## config.mk

```make
export PLATFORM = ihp-sg13g2
export DESIGN_NAME = ef_fold_seq
export DESIGN_NICKNAME = d
export VERILOG_FILES = /design/src/rtl/ef_fold_seq.sv
export SDC_FILE = /design/constraint.sdc
export NUM_CORES = 1
export LEC_CHECK = 0
export BUFFER_PORTS_ARGS = -buffer_cell sg13g2_buf_2
export CORE_AREA = 18 18 81 84
export CTS_BUF_LIST = sg13g2_buf_16
export DETAILED_ROUTE_END_ITERATION = 12
export DIE_AREA = 0 0 99 102
export GPL_ROUTABILITY_DRIVEN = 0
export HOLD_SLACK_MARGIN = 0.12
export PLACE_DENSITY = 0.66
export SLEW_MARGIN = 5
export SYNTH_ARGS = -nofsm -noshare
export SYNTH_HDL_FRONTEND = slang
export SYNTH_SLANG_ARGS = --single-unit
export TNS_END_PERCENT = 5
```

## constraint.sdc

```tcl
create_clock -name clk -period 0.9 [get_ports clk]
set_input_delay 0.135 -clock clk [delete_from_list [all_inputs] [get_ports clk]]
set_output_delay 0.135 -clock clk [all_outputs]
set_load 0.005 [all_outputs]
```

## src/rtl/ef_fold_seq.sv

```systemverilog
// ef_fold_seq: control sequencer for the folded equalization filter.
// One shared MAC walks every tap per accepted sample, then strobes the output load.
module ef_fold_seq #(
  parameter int TAP_N    = 17,
  parameter int IDX_W    = 5,
  parameter int PIPE_LAT = 1,
  parameter int CNT_W    = 8
) (
  input  logic             clk,
  input  logic             rst,
  input  logic             valid_i,
  output logic             ready_o,
  output logic             shift_o,
  output logic             mac_en_o,
  output logic             mac_first_o,
  output logic [IDX_W-1:0] tap_idx_o,
  output logic             load_o,
  output logic             overrun_o,
  output logic [CNT_W-1:0] drop_cnt_o
);

  localparam int DW = (PIPE_LAT > 1) ? $clog2(PIPE_LAT) : 1;
  localparam logic [IDX_W-1:0] LAST_TAP = IDX_W'(TAP_N - 1);
  localparam logic [DW-1:0]    LAST_DRN = DW'(PIPE_LAT - 1);
  localparam logic [CNT_W-1:0] CNT_MAX  = '1;

  typedef enum logic [1:0] {
    S_IDLE,
    S_SHIFT,
    S_MAC,
    S_DRAIN
  } state_t;

  state_t           r_state;
  state_t           w_state_nx;
  logic [IDX_W-1:0] r_tap;
  logic [IDX_W-1:0] w_tap_nx;
  logic [DW-1:0]    r_drn;
  logic [DW-1:0]    w_drn_nx;
  logic             r_ovr;
  logic [CNT_W-1:0] r_drop;

  logic             w_ready;
  logic             w_shift;
  logic             w_mac_en;
  logic             w_first;
  logic [IDX_W-1:0] w_idx;
  logic             w_load;
  logic             w_drop;

  // State and sequence counters; reset aborts any sequence in flight.
  always_ff @(posedge clk) begin
    if (rst) begin
      r_state <= S_IDLE;
      r_tap   <= '0;
      r_drn   <= '0;
    end else begin
      r_state <= w_state_nx;
      r_tap   <= w_tap_nx;
      r_drn   <= w_drn_nx;
    end
  end

  // Next state plus strobes; strobes depend on registered state only,
  // valid_i only steers the next state.
  always_comb begin
    w_state_nx = r_state;
    w_tap_nx   = r_tap;
    w_drn_nx   = r_drn;
    w_ready    = 1'b0;
    w_shift    = 1'b0;
    w_mac_en   = 1'b0;
    w_first    = 1'b0;
    w_idx      = '0;
    w_load     = 1'b0;
    unique case (r_state)
      S_IDLE: begin
        w_ready = 1'b1;
        if (valid_i) begin
          w_state_nx = S_SHIFT;
        end
      end
      S_SHIFT: begin
        w_shift    = 1'b1;
        w_state_nx = S_MAC;
        w_tap_nx   = '0;
      end
      S_MAC: begin
        w_mac_en = 1'b1;
        w_idx    = r_tap;
        w_first  = (r_tap == '0);
        if (r_tap == LAST_TAP) begin
          w_state_nx = S_DRAIN;
          w_drn_nx   = '0;
        end else begin
          w_tap_nx = r_tap + IDX_W'(1);
        end
      end
      S_DRAIN: begin
        if (r_drn == LAST_DRN) begin
          w_load     = 1'b1;
          w_ready    = 1'b1;
          w_state_nx = valid_i ? S_SHIFT : S_IDLE;
        end else begin
          w_drn_nx = r_drn + DW'(1);
        end
      end
      default: begin
        w_state_nx = S_IDLE;
      end
    endcase
  end

  // A sample offered while busy is lost; remember it and count it.
  assign w_drop = valid_i & ~w_ready;

  // Sticky overrun flag and saturating drop counter.
  always_ff @(posedge clk) begin
    if (rst) begin
      r_ovr  <= 1'b0;
      r_drop <= '0;
    end else if (w_drop) begin
      r_ovr <= 1'b1;
      if (r_drop != CNT_MAX) begin
        r_drop <= r_drop + CNT_W'(1);
      end
    end
  end

  assign ready_o     = w_ready;
  assign shift_o     = w_shift;
  assign mac_en_o    = w_mac_en;
  assign mac_first_o = w_first;
  assign tap_idx_o   = w_idx;
  assign load_o      = w_load;
  assign overrun_o   = r_ovr;
  assign drop_cnt_o  = r_drop;

endmodule

```

# Yosys cells after proc, flatten, opt, wreduce, memory -nomap -nowiden
# Index checks and enable logic that the tools add are counted.
[totals] in_bits=3 output_inout_bits=19 reg_bits=17 wordCells=44
[op_classes] n_addsub=3 bitwise_logic=2 reduce_logical=8 mux=17 n_eq_ne=9
[op_table] op="2-to-1 mux 5 bit" count=2
[op_table] op="one-hot mux 5 bit (2 select lines)" count=1
[op_table] op="adder 8 x 1 -> 8 bit, second input constant" count=1
[op_table] op="2-to-1 mux 1 bit" count=8
[op_table] op="!= test 2 bit, second input constant" count=4
[op_table] op="!= test 8 bit, second input constant" count=1
[op_table] op="one-hot mux 2 bit (4 select lines)" count=1
[op_table] op="2-to-1 mux 2 bit" count=3
[op_table] op="AND reduction 2 bit" count=3
[op_table] op="adder 5 x 1 -> 5 bit, second input constant" count=1
[op_table] op="== test 5 bit, second input constant" count=1
[op_table] op="zero test 5 bit" count=1
[op_table] op="== test 2 bit, second input constant" count=2
[op_table] op="one-hot mux 1 bit (2 select lines)" count=2
[op_table] op="nonzero test 2 bit" count=2
[op_table] op="AND reduction 3 bit" count=1
[op_table] op="== test 2 x 1 -> 1 bit, second input constant" count=1
[op_table] op="zero test 2 bit" count=1
[op_table] op="adder 1 bit, second input constant" count=1
[op_table] op="bitwise AND 1 bit" count=1
[op_table] op="inverter 1 bit" count=1

# Depth between registers and ports, before layout
# Gate-level depths: netlist of run 1.
[logic_depth] depth_word=5 depth_mapped=6 depth_no_buf=5

# Least setup slack after synthesis of run 1
# No wires, ideal clock.
[synth_timing] path_type="register -> register" from="register r_state[1]" to="register r_drop[6] (netlist: drop_cnt_o[6])" path_stages_with_launch=7 setup_slack_ps=-132 setup_time_ps=124 required_ps=776 synth_period_minus_slack_ps=1032 n_path_buf=1 arrival_time_ps=908 cell_sequence="dfrbpq_1 -> buf_8 -> xor2_1 -> inv_2 -> nor3_2 -> and4_1 -> nor3_1"
[synth_between] elab_chain_cells=5 word_cells_on_any_way=6 classes_between="1 x eq/ne; 1 x mux; 2 x bitwise; 2 x reduce/logical"
[synth_rtl] element="start, declared" line="34" source="state_t r_state;"
[synth_rtl] element="start signal, assigned" line="58" source="r_state <= w_state_nx;"
[synth_rtl] element="== test 2 bit / zero test 2 bit (equally long branches)" line="76" source="unique case (r_state)"
[synth_rtl] element="one-hot mux 1 bit (2 select lines) *" line="76"
[synth_rtl] element="net ready_o" line="12" source="output logic ready_o,"
[synth_rtl] element="inverter 1 bit *" line="115" source="assign w_drop = valid_i & ~w_ready;"
[synth_rtl] element="bitwise AND 1 bit *" line="115"
[synth_rtl] element="AND reduction 2 bit (no line) *"
[synth_rtl] element="end signal, assigned" line="125" source="r_drop <= r_drop + CNT_W'(1);"
[synth_rtl] element="end, declared" line="41" source="logic [CNT_W-1:0] r_drop;"
# The timed path passes the listed nets; every way through them passes the cells marked *.
# A chain may end at the register's enable or synchronous reset.

# Final worst setup path of run 1
[layout_timing] from="register r_state[1]" to="output mac_first_o"
[layout_between] elab_chain_cells=2
[layout_rtl] element="== test 2 bit" line="76"
[layout_rtl] element="2-to-1 mux 1 bit" line="76"
[layout_rtl] element="end, declared" line="15" source="output logic mac_first_o,"
# No other way between the ends.

==> summary.md, run 1 <==
| Metric | Value |
|---|---|
| Number of unique standard cell types used by synthesis | `27` |
| Largest net degree at the start of global routing | `9` |
| Proportion of layout cells with a drive suffix above 1 | `25.8%` |
| Root buf cell | `buf_16` |
| Combinational power share | `7.2%` |
| Max-slew headroom at the worst pin | `91.6%` |
| RSZ-0062 raised after global routing | `yes` |
| Hold violation count in the final report | `0` |
| Via count | `870` |
| Metal3 usage in global routing | `7.13%` |
| Die width | `99 µm` |
| Clock tree from TritonCTS | `built` |
| Total placed instance area | `2020 µm²` |
| Data required time at the worst endpoint | `0.76 ns` |
| Cell-internal power | `1.88 mW` |
| CTS clock-pin slew for the worst setup and hold paths | `0.02 ns` |
| Final number of max-transition violations | `0` |
| Endpoint of the worst register-to-register path | `drop_cnt_o[5]` |
| Worst setup SP type | `flop` |
| Switch share | `15.8%` |
| Total GRT Usage | `4.90%` |
| Max FO, Critical Path | `7` |
| Cell Pwr Density | `955 nW/µm²` |
| Sequential-to-total area share from yosys stat | `48.6%` |
| Metal2 usage in global routing | `13.1%` |
| Count of fill cells added during filler insertion | `229` |
| Post-route clock period utilization | `107%` |
| Leakage power figure | `118 nW` |
| Util after Layout | `58.2%` |
| I/O pin cnt | `22` |
| Final critical path time including I/O delays and setup | `0.964 ns` |
| Leading post-synthesis cells by instance count | `dfrbpq_1 (16), a21oi_1 (13), and2_1 (8), nand3_1 (8)` |
| Worst reg2reg setup slack | `-0.02 ns` |
| Routed vias/inst | `5.34` |
| Via count of the first global-routing pass | `889` |
| Number of nets in the finished design | `168` |
| Global route overflow | `0` |
| Worst vdd rail ir drop | `5920 µV` |
| Area fraction of the dominant cell type after synthesis | `48.6%` |
| Number of diodes | `0` |
| Sequential share of power | `45.0%` |
| First-pass GRT wire length | `5270 µm` |
| Port Buffer Count | `21` |
| Total iterations of the first detailed-routing run | `4` |
| Critical path endpoint category | `output pin` |
| Most repeated cell in the gate-level netlist after synthesis | `dfrbpq_1` |
| Post-synthesis instance total | `101` |
| Primary FF master, synth | `dfrbpq_1` |
| Sum of net half-perimeters after detailed placement | `2430 µm` |
| Overall routed net length | `3240 µm` |
| Count of antenna-violating nets left after detailed routing | `0` |
| Initial antenna violation count | `0` |
| Capture point of the critical path | `mac_first_o` |
| Library cell with the largest summed area after synthesis | `dfrbpq_1` |
| Beginning of the worst hold path | `rst` |
| Clock Path Buffers | `2` |
| Net switching power figure | `0.353 mW` |
| Upper clock frequency limit | `1040 MHz` |
| Max-fanout violation count | `0` |
| Remaining DRCs | `0` |
| Netlist Area Pre-Place | `1610 µm²` |
| Failing checks | `setup timing` |
| Reg2reg path depth | `4` |
| Beginning of the critical path | `r_state[1]` |
| Path class of the lowest-slack min-delay path | `input pin to flop` |
| Post-synthesis area per instance | `16.0 µm²` |
| Footprint of the multi-input gates | `775 µm²` |
| Minimum setup slack in the final design | `-0.0640 ns` |
| Num rows | `17` |
| Starting Density | `40.2%` |
| Die Area | `10100 µm²` |
| Design Area, Final | `2340 µm²` |
| Clock insertion delay at the later pin of the skew report | `0.13 ns` |
| Number of well-tap cells placed | `0` |
| # H-tree levels | `2` |
| Endpoint arrival time on the critical path | `0.83 ns` |
| Most area-consuming cells after synthesis | `dfrbpq_1 (49%), a21oi_1 (7.3%), and2_1 (4.5%)` |
| Highest-utilization routing layer at the global route stage | `Metal2` |
| Crit Reg-Reg Startpoint | `drop_cnt_o[0]` |
| Number of register bits inferred by synthesis | `16` |
| Status | `complete, but fails checks` |
| Core area | `4010 µm²` |
| Post-placement setup slack | `-0.0457 ns` |
| Synthesis-to-layout area growth | `44.9%` |
| Clk network pwr share | `47.8%` |
| Die height | `102 µm` |
| Critical path type | `flop to output pin` |
| Routed wire per std cell | `19.9 µm` |
| Global-route track usage on Metal4 | `0%` |
| Synthesis Warnings | `1` |
| Violation count after the first detailed-route iteration | `54` |
| Number of clock sinks seen by CTS | `16` |
| Number of cells on the worst hold path | `2` |
| Final number of setup-violating endpoints | `10` |
| Max-cap violations | `0` |
| Worst Skew | `0.00212 ns` |
| Number of buffers created by CTS | `5` |
| Transition time at the pin with the least slew margin | `0.211 ns` |
| Register area | `786 µm²` |
through the flow:
stage / std cells / hold WS [ns] / power (mW) / TNS (ns)
detailed placement: 154 / 0.276 / 1.15 / -0.202
global route: 163 / 0.160 / 2.30 / -1.07
floorplan: 116 / 0.247 / 1.09 / -0.351
CTS: 162 / 0.151 / 2.24 / -0.159
global placement: 154 / 0.274 / 1.15 / -0.0527
finish: 163 / 0.159 / 2.23 / -0.229
placed cells by master, fill, tap and decap left out, drive strengths merged, types with 2 or more instances in the layout:
master and count:
nand3 8, nor2b 3, a21oi 13, inv 6, nand4 2, dfrbpq 16
a21o 3, nor3 9, nand2b 4, xor2 2, buf 51, and2 8
nor2 7, tiehi 16, nand2 3, and3 4, nand3b 2
logic make-up after synthesis:
family	Yosys count	synth area share [%]
XOR/XNOR	2	1.80
AND/OR/NAND/NOR	53	31.9
flip-flops	16	48.6
AO/OA/AOI/OAI	18	11.1
buffers and inverters	10	4.95
multiplexers	1	1.13
other	1	0.450
worst max-delay path, cell delays in order (launching register included):
cell,delay [ns]
dfrbpq_2,0.19
buf_2,0.08
nor2b_2,0.14
buf_8,0.10
and3_1,0.12
buf_2,0.08
cell type report:
| cell class | count | area share, % |
|---|---|---|
| Clock buffer | 5 | 9.71 |
| Sequential cell | 16 | 33.6 |
| Multi-Input combinational cell | 74 | 33.2 |
| Timing Repair Buffer | 46 | 16.9 |
| Inverter | 6 | 1.55 |
| Tie cell | 16 | 4.97 |
state kept, by name, summed over array words and instances, names as in the netlist:
| name | flops |
|---|---|
| drop_cnt_o | 8 |
| overrun_o | 1 |
| r_state | 2 |
| r_tap | 5 |
how the worst min path moves through the flow:
| stage | slack (ns) | end |
|---|---|---|
| after floorplan | 0.25 | r_state[0] |
| after global placement | 0.27 | drop_cnt_o[3] |
| after detailed placement | 0.28 | drop_cnt_o[3] |
| after CTS | 0.15 | drop_cnt_o[7] |
| after global routing | 0.16 | drop_cnt_o[7] |
| final | 0.16 | drop_cnt_o[7] |
routing by layer:
layer / part of all wire [%] / vias up / routed length [µm]
Metal5: 0 / - / 0
Metal4: 1.8 / 0 / 57
Metal2: 59 / 381 / 1910
Metal3: 39 / 15 / 1260
Metal1: - / 474 / -
power groups by stage:
stage	clock [mW]	combinational [mW]	sequential (mW)
5_1_grt	1.12	0.180	1.01
3_3_place_gp	0	0.137	1.01
4_1_cts	1.08	0.156	1.00
6_report	1.07	0.160	1.00
2_1_floorplan	0	0.0826	1.01
3_5_place_dp	0	0.139	1.01
what timing repair did:
action | in CTS | in global routing
pin swaps | 6 | 4
setup buffers | 3 | 1
hold buffers | 0 | 0
endpoints found under the setup margin | 15 | 19
resized for setup | 7 | 5
Power figures use the tool's default switching activity.
==> inputs of run 2 (changes only) <==
ABC_AREA = 1   (was unset)
MAX_ROUTING_LAYER = Metal4   (was unset)
==> run 2 against run 1 <==
Wire length is the same. Clock power about the same. Core utilization grew 0.54 points. Critical path depth is 1 higher. Highest routed layer unchanged. The flow still finishes with violations (setup timing). Worst hold slack better by 0.019 ns.
==> summary.md, run 2 <==
| Metric | Value |
|---|---|
| Status | `complete, but fails checks (unchanged)` |
| Failing checks | `setup timing (unchanged)` |
| Critical path's top delay family | `simple AND/OR/NAND/NOR gates (was buffers and inverters)` |
| Via count of the first global-routing pass | `923 (was 889)` |
| Num rows | `17 (unchanged)` |
| Worst setup SP type | `flop (unchanged)` |
| Clock tree from TritonCTS | `built (unchanged)` |
| Proportion of layout cells with a drive suffix above 1 | `30.2% (was 25.8%)` |
| Library cell with the largest summed area after synthesis | `dfrbpq_1 (unchanged)` |
| Sequential-to-total area share from yosys stat | `49.0% (was 48.6%)` |
| Critical path type | `flop to flop (was flop to output pin)` |
| Crit Reg-Reg Startpoint | `drop_cnt_o[3] (was drop_cnt_o[0])` |
| Minimum hold slack | `0.178 ns (was 0.159 ns)` |
| Root buf cell | `buf_16 (unchanged)` |
| Most common library cell in the layout ignoring fill and taps | `buf_2 (unchanged)` |
| Maximum cell stage delay along the critical path | `0.17 ns (was 0.19 ns)` |
| Number of register bits inferred by synthesis | `16 (unchanged)` |
| Synthesis Warnings | `1 (unchanged)` |
| Initial antenna violation count | `0 (unchanged)` |
| Metal3 wirelength from detailed routing | `1290 µm (was 1260 µm)` |
| Die width | `99 µm (unchanged)` |
| First-pass GRT wire length | `5360 µm (was 5270 µm)` |
| # H-tree levels | `2 (unchanged)` |
| Hold violation count in the final report | `0 (unchanged)` |
| Endpoint arrival time on the critical path | `0.98 ns (was 0.83 ns)` |
| Number of cells in the finished layout apart from fillers | `179 (was 163)` |
| CTS clock-pin slew for the worst setup and hold paths | `0.02 ns (about the same)` |
| Total GRT Usage | `6.94% (was 4.90%)` |
| Clock insertion delay at the later pin of the skew report | `0.13 ns (about the same)` |
| Worst path cell trace | `inv_1 -> nor3_2 -> nand4_1 -> buf_2 -> nor2b_1 -> nor3_1 (was buf_2 -> nor2b_2 -> buf_8 -> and3_1 -> buf_2)` |
| Violation count after the first detailed-route iteration | `42 (was 54)` |
| Path class of the lowest-slack min-delay path | `input pin to flop (unchanged)` |
| Global route overflow | `0 (unchanged)` |
| Cell Pwr Density | `949 nW/µm² (was 955 nW/µm²)` |
| Cell-internal power | `1.88 mW (about the same)` |
| Critical path endpoint category | `flop (was output pin)` |
| Worst reg2reg setup slack | `-0.08 ns (was -0.02 ns)` |
| Post-synthesis instance total | `114 (was 101)` |
| Clock Path Buffers | `2 (unchanged)` |
| Number of cells on the worst hold path | `2 (unchanged)` |
| Number of unique standard cell types used by synthesis | `24 (was 27)` |
| Metal2 wire length | `1900 µm (was 1910 µm)` |
| Beginning of the worst hold path | `rst (unchanged)` |
| I/O pin cnt | `22 (unchanged)` |
| Synthesis-to-layout area growth | `47.3% (was 44.9%)` |
| Upper clock frequency limit | `1020 MHz (was 1040 MHz)` |
| Commonest cells after routing, fill and taps aside | `buf_2 (25), buf_1 (22), nand2_1 (19) (was buf_2 (25), buf_1 (20), tiehi (16))` |
| Final critical path time including I/O delays and setup | `0.981 ns (was 0.964 ns)` |
| Count of antenna-violating nets left after detailed routing | `0 (unchanged)` |
| Overall routed net length | `3240 µm (unchanged)` |
| Reg2reg path depth | `6 (was 4)` |
| Number of clock sinks seen by CTS | `16 (unchanged)` |
| Max FFs per register | `8 (unchanged)` |
| Minimum setup slack in the final design | `-0.0810 ns (was -0.0640 ns)` |
| Number of nets in the finished design | `184 (was 168)` |
| Leakage power figure | `115 nW (was 118 nW)` |
| Switch share | `16.1% (was 15.8%)` |
| Primary FF master, synth | `dfrbpq_1 (unchanged)` |
| Worst Skew | `0.00317 ns (was 0.00212 ns)` |
| Worst vdd rail ir drop | `14200 µV (was 5920 µV)` |
| Max-slew headroom at the worst pin | `93.9% (was 91.6%)` |
| Largest net degree at the start of global routing | `8 (was 9)` |
| Clk network pwr share | `47.4% (was 47.8%)` |
| Die height | `102 µm (unchanged)` |
| Post-route clock period utilization | `109% (was 107%)` |
| Netlist Area Pre-Place | `1600 µm² (was 1610 µm²)` |
| Metal4 routed wirelength | `40 µm (was 57 µm)` |
| Number of well-tap cells placed | `0 (unchanged)` |
| RSZ-0062 raised after global routing | `yes (unchanged)` |
| Max-fanout violation count | `0 (unchanged)` |
| Number of diodes | `0 (unchanged)` |
| Starting Density | `39.9% (was 40.2%)` |
| Area fraction of the dominant cell type after synthesis | `49.0% (was 48.6%)` |
| Worst Hold Path EP | `r_state[1] (was drop_cnt_o[7])` |
| Remaining DRCs | `0 (unchanged)` |
| Endpoint of the worst register-to-register path | `drop_cnt_o[5] (unchanged)` |
| Core area | `4010 µm² (unchanged)` |
| Die Area | `10100 µm² (unchanged)` |
| Data required time at the worst endpoint | `0.90 ns (was 0.76 ns)` |
| Most repeated cell in the gate-level netlist after synthesis | `nand2_1 (was dfrbpq_1)` |
| Net switching power figure | `0.360 mW (was 0.353 mW)` |
| Final number of setup-violating endpoints | `10 (unchanged)` |
| Via count | `868 (was 870)` |
| Leading post-synthesis cells by instance count | `nand2_1 (24), dfrbpq_1 (16), a21oi_1 (14), inv_1 (14), nor2_1 (12) (was dfrbpq_1 (16), a21oi_1 (13), and2_1 (8), nand3_1 (8))` |
| Post-synthesis area per instance | `14.0 µm² (was 16.0 µm²)` |
| Sequential share of power | `45.1% (was 45.0%)` |
| Dpl cells | `169 (was 154)` |
| Combinational power share | `7.4% (was 7.2%)` |
| Routed wire per std cell | `18.1 µm (was 19.9 µm)` |
| Max-cap violations | `0 (unchanged)` |
| Number of buffers created by CTS | `5 (unchanged)` |
| Final number of max-transition violations | `0 (unchanged)` |
| Sum of net half-perimeters after detailed placement | `2550 µm (was 2430 µm)` |
| Slowest stage cell on the critical path | `dfrbpq_1 (was dfrbpq_2)` |
| Routed vias/inst | `4.85 (was 5.34)` |
| Max FO, Critical Path | `7 (unchanged)` |
| Count of fill cells added during filler insertion | `238 (was 229)` |
| Most area-consuming cells after synthesis | `dfrbpq_1 (49%), nand2_1 (11%), a21oi_1 (7.9%) (was dfrbpq_1 (49%), a21oi_1 (7.3%), and2_1 (4.5%))` |
| Port Buffer Count | `21 (unchanged)` |
| Total iterations of the first detailed-routing run | `4 (unchanged)` |
| Post-CTS Hold Fix Bufs | `0 (unchanged)` |
| Transition time at the pin with the least slew margin | `0.153 ns (was 0.211 ns)` |
| Buffers and inverters on the worst path | `2 (was 3)` |
## run 2: changes by cell type in the layout (fill, tap and decap cells not counted), sizes merged, moves of 3 or more
cell    before  now
nor3         9    3
a21o         3    0
inv          6   17
nand2        3   24
and3         4    1
nor2         7   15
and2         8    0
nand2b       4    1
## run 2: final cells by class
type	instances	area [µm²]	share of cell area (%)
flip-flops and latches	16	789	33.5
multi-input cells	78	733	31.1
repair buffers	47	386	16.4
clock buffers	5	227	9.62
tie cells	16	116	4.93
inverters	17	105	4.46
## run 2: worst max-delay path by stage
stage / from / end / cells after the start
2_1_floorplan: r_state[1] / drop_cnt_o[1] / 9
3_3_place_gp: drop_cnt_o[1] / drop_cnt_o[5] / 6
3_5_place_dp: r_state[0] / drop_cnt_o[4] / 7
4_1_cts: r_state[0] / drop_cnt_o[4] / 7
5_1_grt: drop_cnt_o[1] / drop_cnt_o[0] / 7
6_report: drop_cnt_o[3] / drop_cnt_o[5] / 6
## run 2: power by group through the flow
stage,Clock (mW),Sequential (mW),Combinational (mW)
3_5_place_dp,0,1.01,0.151
5_1_grt,1.11,1.01,0.189
3_3_place_gp,0,1.01,0.149
4_1_cts,1.08,1.01,0.154
6_report,1.06,1.01,0.167
2_1_floorplan,0,1.01,0.0775
## run 2: worst register-to-register path: stages (launching register included)
cell and delay (ns):
dfrbpq_1 0.17, inv_1 0.06, nor3_2 0.13, nand4_1 0.17
buf_2 0.16, nor2b_1 0.09, nor3_1 0.08
## run 2: timing repair
item | 4_1_cts | 5_1_grt
hold endpoints to repair | 0 | 0
setup buffers | 2 | 3
gates cloned | 0 | 0
gates resized for setup | 2 | 15
endpoints found under the setup margin | 12 | 20
pin swaps | 0 | 2
## run 2: layer usage
metal   share of wire [%]  up-vias  track usage, %
Metal3                 40       12            7.80
Metal4                1.2        0               0
Metal2                 59      365            12.8
Metal1                  -      491               -
Metal5                  0        -               -
## run 2: kinds of logic after synthesis
logic type	after synthesis	synth area share [%]
XOR/XNOR	3	2.72
flip-flops	16	49.0
buffers and inverters	19	7.71
AO/OA/AOI/OAI	16	9.07
AND/OR/NAND/NOR	59	31.1
other	1	0.454
## run 2: per-stage QoR
stage	setup WS, ns	util (%)	total power, mW	area, µm²	setup TNS [ns]
after floorplan	-0.0235	-	1.09	1710	-0.0235
after global placement	-0.0370	50.8	1.16	2040	-0.0505
after detailed placement	-0.0505	50.8	1.16	2040	-0.240
after CTS	-0.0608	57.0	2.24	2290	-0.461
after global routing	-0.178	58.8	2.31	2360	-1.78
final	-0.0810	58.8	2.24	2360	-0.599
==> inputs of run 3 (changes only) <==
PLACE_DENSITY = unset   (was 0.66)
clock period = 1.14 ns   (was 0.9 ns; I/O delays follow)
==> run 3 against run 2 <==
The flow now finishes without violations. Power down 23%. Cell count down 11%. Sequential cell count unchanged. Largest cell class unchanged.
==> summary.md, run 3 (synthesized netlist as in run 2, its figures left out) <==
| Metric | Value |
|---|---|
| Status | `completed (was complete, but fails checks)` |
| Synthesis-to-layout area growth | `35.8% (was 47.3%)` |
| Critical path type | `flop to flop (unchanged)` |
| Starting Density | `39.9% (unchanged)` |
| Leakage power figure | `124 nW (was 115 nW)` |
| Number of buffers created by CTS | `5 (unchanged)` |
| Hold violation count in the final report | `0 (unchanged)` |
| Final-layout setup total negative slack | `0 ns (was -0.599 ns)` |
| Max-cap violations | `0 (unchanged)` |
| Root buf cell | `buf_16 (unchanged)` |
| Max-fanout violation count | `0 (unchanged)` |
| Number of clock sinks seen by CTS | `16 (unchanged)` |
| First-pass GRT wire length | `4670 µm (was 5360 µm)` |
| Transition time at the pin with the least slew margin | `0.187 ns (was 0.153 ns)` |
| Dpl cells | `151 (was 169)` |
| Number of well-tap cells placed | `0 (unchanged)` |
| Critical path endpoint category | `flop (unchanged)` |
| Num rows | `17 (unchanged)` |
| Minimum hold slack | `0.172 ns (was 0.178 ns)` |
| Initial antenna violation count | `0 (unchanged)` |
| Total GRT Usage | `6.09% (was 6.94%)` |
| Via count of the first global-routing pass | `763 (was 923)` |
| Post-route clock period utilization | `95.4% (was 109%)` |
| Endpoint arrival time on the critical path | `1.09 ns (was 0.98 ns)` |
| Routed vias/inst | `5.17 (was 4.85)` |
| Cell Pwr Density | `797 nW/µm² (was 949 nW/µm²)` |
| Overall routed net length | `3000 µm (was 3240 µm)` |
| Clock Path Buffers | `2 (unchanged)` |
| Sum of net half-perimeters after detailed placement | `2290 µm (was 2550 µm)` |
| Global route overflow | `0 (unchanged)` |
| Final critical path time including I/O delays and setup | `1.09 ns (was 0.981 ns)` |
| Number of diodes | `0 (unchanged)` |
| Violation count after the first detailed-route iteration | `25 (was 42)` |
| Max FFs per register | `8 (unchanged)` |
| Max-slew headroom at the worst pin | `92.6% (was 93.9%)` |
| Worst Skew | `0.00119 ns (was 0.00317 ns)` |
| Max FO, Critical Path | `5 (was 7)` |
| Worst vdd rail ir drop | `7400 µV (was 14200 µV)` |
| Clock insertion delay at the later pin of the skew report | `0.13 ns (about the same)` |
| Upper clock frequency limit | `919 MHz (was 1020 MHz)` |
| Die Area | `10100 µm² (unchanged)` |
| Total iterations of the first detailed-routing run | `4 (unchanged)` |
| Worst setup SP type | `flop (unchanged)` |
| Core area | `4010 µm² (unchanged)` |
| I/O pin cnt | `22 (unchanged)` |
| # H-tree levels | `2 (unchanged)` |
| Final number of max-transition violations | `0 (unchanged)` |
| Most common library cell in the layout ignoring fill and taps | `buf_2 (unchanged)` |
| Count of antenna-violating nets left after detailed routing | `0 (unchanged)` |
| Port Buffer Count | `21 (unchanged)` |
| Data required time at the worst endpoint | `1.14 ns (was 0.90 ns)` |
| Final number of setup-violating endpoints | `0 (was 10)` |
| Path class of the lowest-slack min-delay path | `input pin to flop (unchanged)` |
| Routed wire per std cell | `18.8 µm (was 18.1 µm)` |
| Remaining DRCs | `0 (unchanged)` |
| Via count | `822 (was 868)` |
| Largest net degree at the start of global routing | `9 (was 8)` |
| Number of cells in the finished layout apart from fillers | `159 (was 179)` |
| CTS clock-pin slew for the worst setup and hold paths | `0.02 ns (about the same)` |
| Die width | `99 µm (unchanged)` |
| Commonest cells after routing, fill and taps aside | `buf_2 (22), nand2_1 (21), dfrbpq_1 (16), tiehi (16), inv_1 (14) (was buf_2 (25), buf_1 (22), nand2_1 (19))` |
| Number of nets in the finished design | `164 (was 184)` |
| Clock tree from TritonCTS | `built (unchanged)` |
| Die height | `102 µm (unchanged)` |
| Total power draw | `1.73 mW (was 2.24 mW)` |
| Proportion of layout cells with a drive suffix above 1 | `25.2% (was 30.2%)` |
==> run 3: changes by cell type in the layout (fill, tap and decap cells not counted) <==
cell / previous run / this run
a21oi_1: 12 / 13
a21oi_2: 2 / 1
buf_1: 22 / 5
buf_2: 25 / 22
dfrbpq_1: 13 / 16
dfrbpq_2: 3 / 0
inv_1: 12 / 14
inv_2: 4 / 2
nand2_1: 19 / 21
nand2_2: 5 / 3
nor2_1: 9 / 12
nor2_2: 6 / 3
==> run 3: repair_timing <==
item / 4_1_cts / 5_1_grt
setup buffers: 0 / 3
gates resized for setup: 0 / 6
hold buffers: 0 / 0
setup endpoints to repair: 0 / 7
hold endpoints to repair: 0 / 0
==> run 3: metal layers <==
layer   routed length [µm]  vias to the layer above  global-route usage [%]  share of wire, %
Metal3                1180                       16                    6.47                39
Metal2                1740                      357                    11.7                58
Metal5                   0                        -                       -                 0
Metal1                   -                      449                       -                 -
Metal4                  77                        0                       0               2.6
==> run 3: worst paths after layout <==
path / from / end / slack (ns) / cells past startpoint
max: drop_cnt_o[1] / drop_cnt_o[0] / 0.05 / 7
max reg2reg: drop_cnt_o[1] / drop_cnt_o[0] / 0.05 / 7
min reg2reg: overrun_o / overrun_o / 0.29 / 2
min: rst / overrun_o / 0.17 / 2
==> run 3: stage by stage <==
step / setup WS (ns) / area [µm²] / utilization [%]
floorplan: 0.217 / 1710 / -
global placement: 0.128 / 1900 / 47.4
detailed placement: 0.00662 / 1900 / 47.4
CTS: 0.000232 / 2130 / 53.0
global route: -0.0368 / 2170 / 54.2
finish: 0.0522 / 2170 / 54.2
==> run 3: final cells by class <==
class                   instances  area [µm²]
fillers                       243        1840
flip-flops and latches         16         784
multi-input cells              78         709
repair buffers                 27         236
clock buffers                   5         227
tie cells                      16         116
inverters                      17         102
==> run 3: worst max-delay path, stage by stage, from the launching register on <==
cell      delay (ns)
dfrbpq_1        0.21
nand2_2         0.10
nor3_2          0.13
nand4_1         0.22
buf_2           0.15
nand2_1         0.04
nand2_1         0.04
a21oi_1         0.07
==> run 3: power by group <==
part	internal (mW)	switching [mW]	total (mW)
Sequential	0.787	0.0104	0.797
Combinational	0.0379	0.0627	0.101
Clock	0.637	0.198	0.835
Total	1.46	0.271	1.73
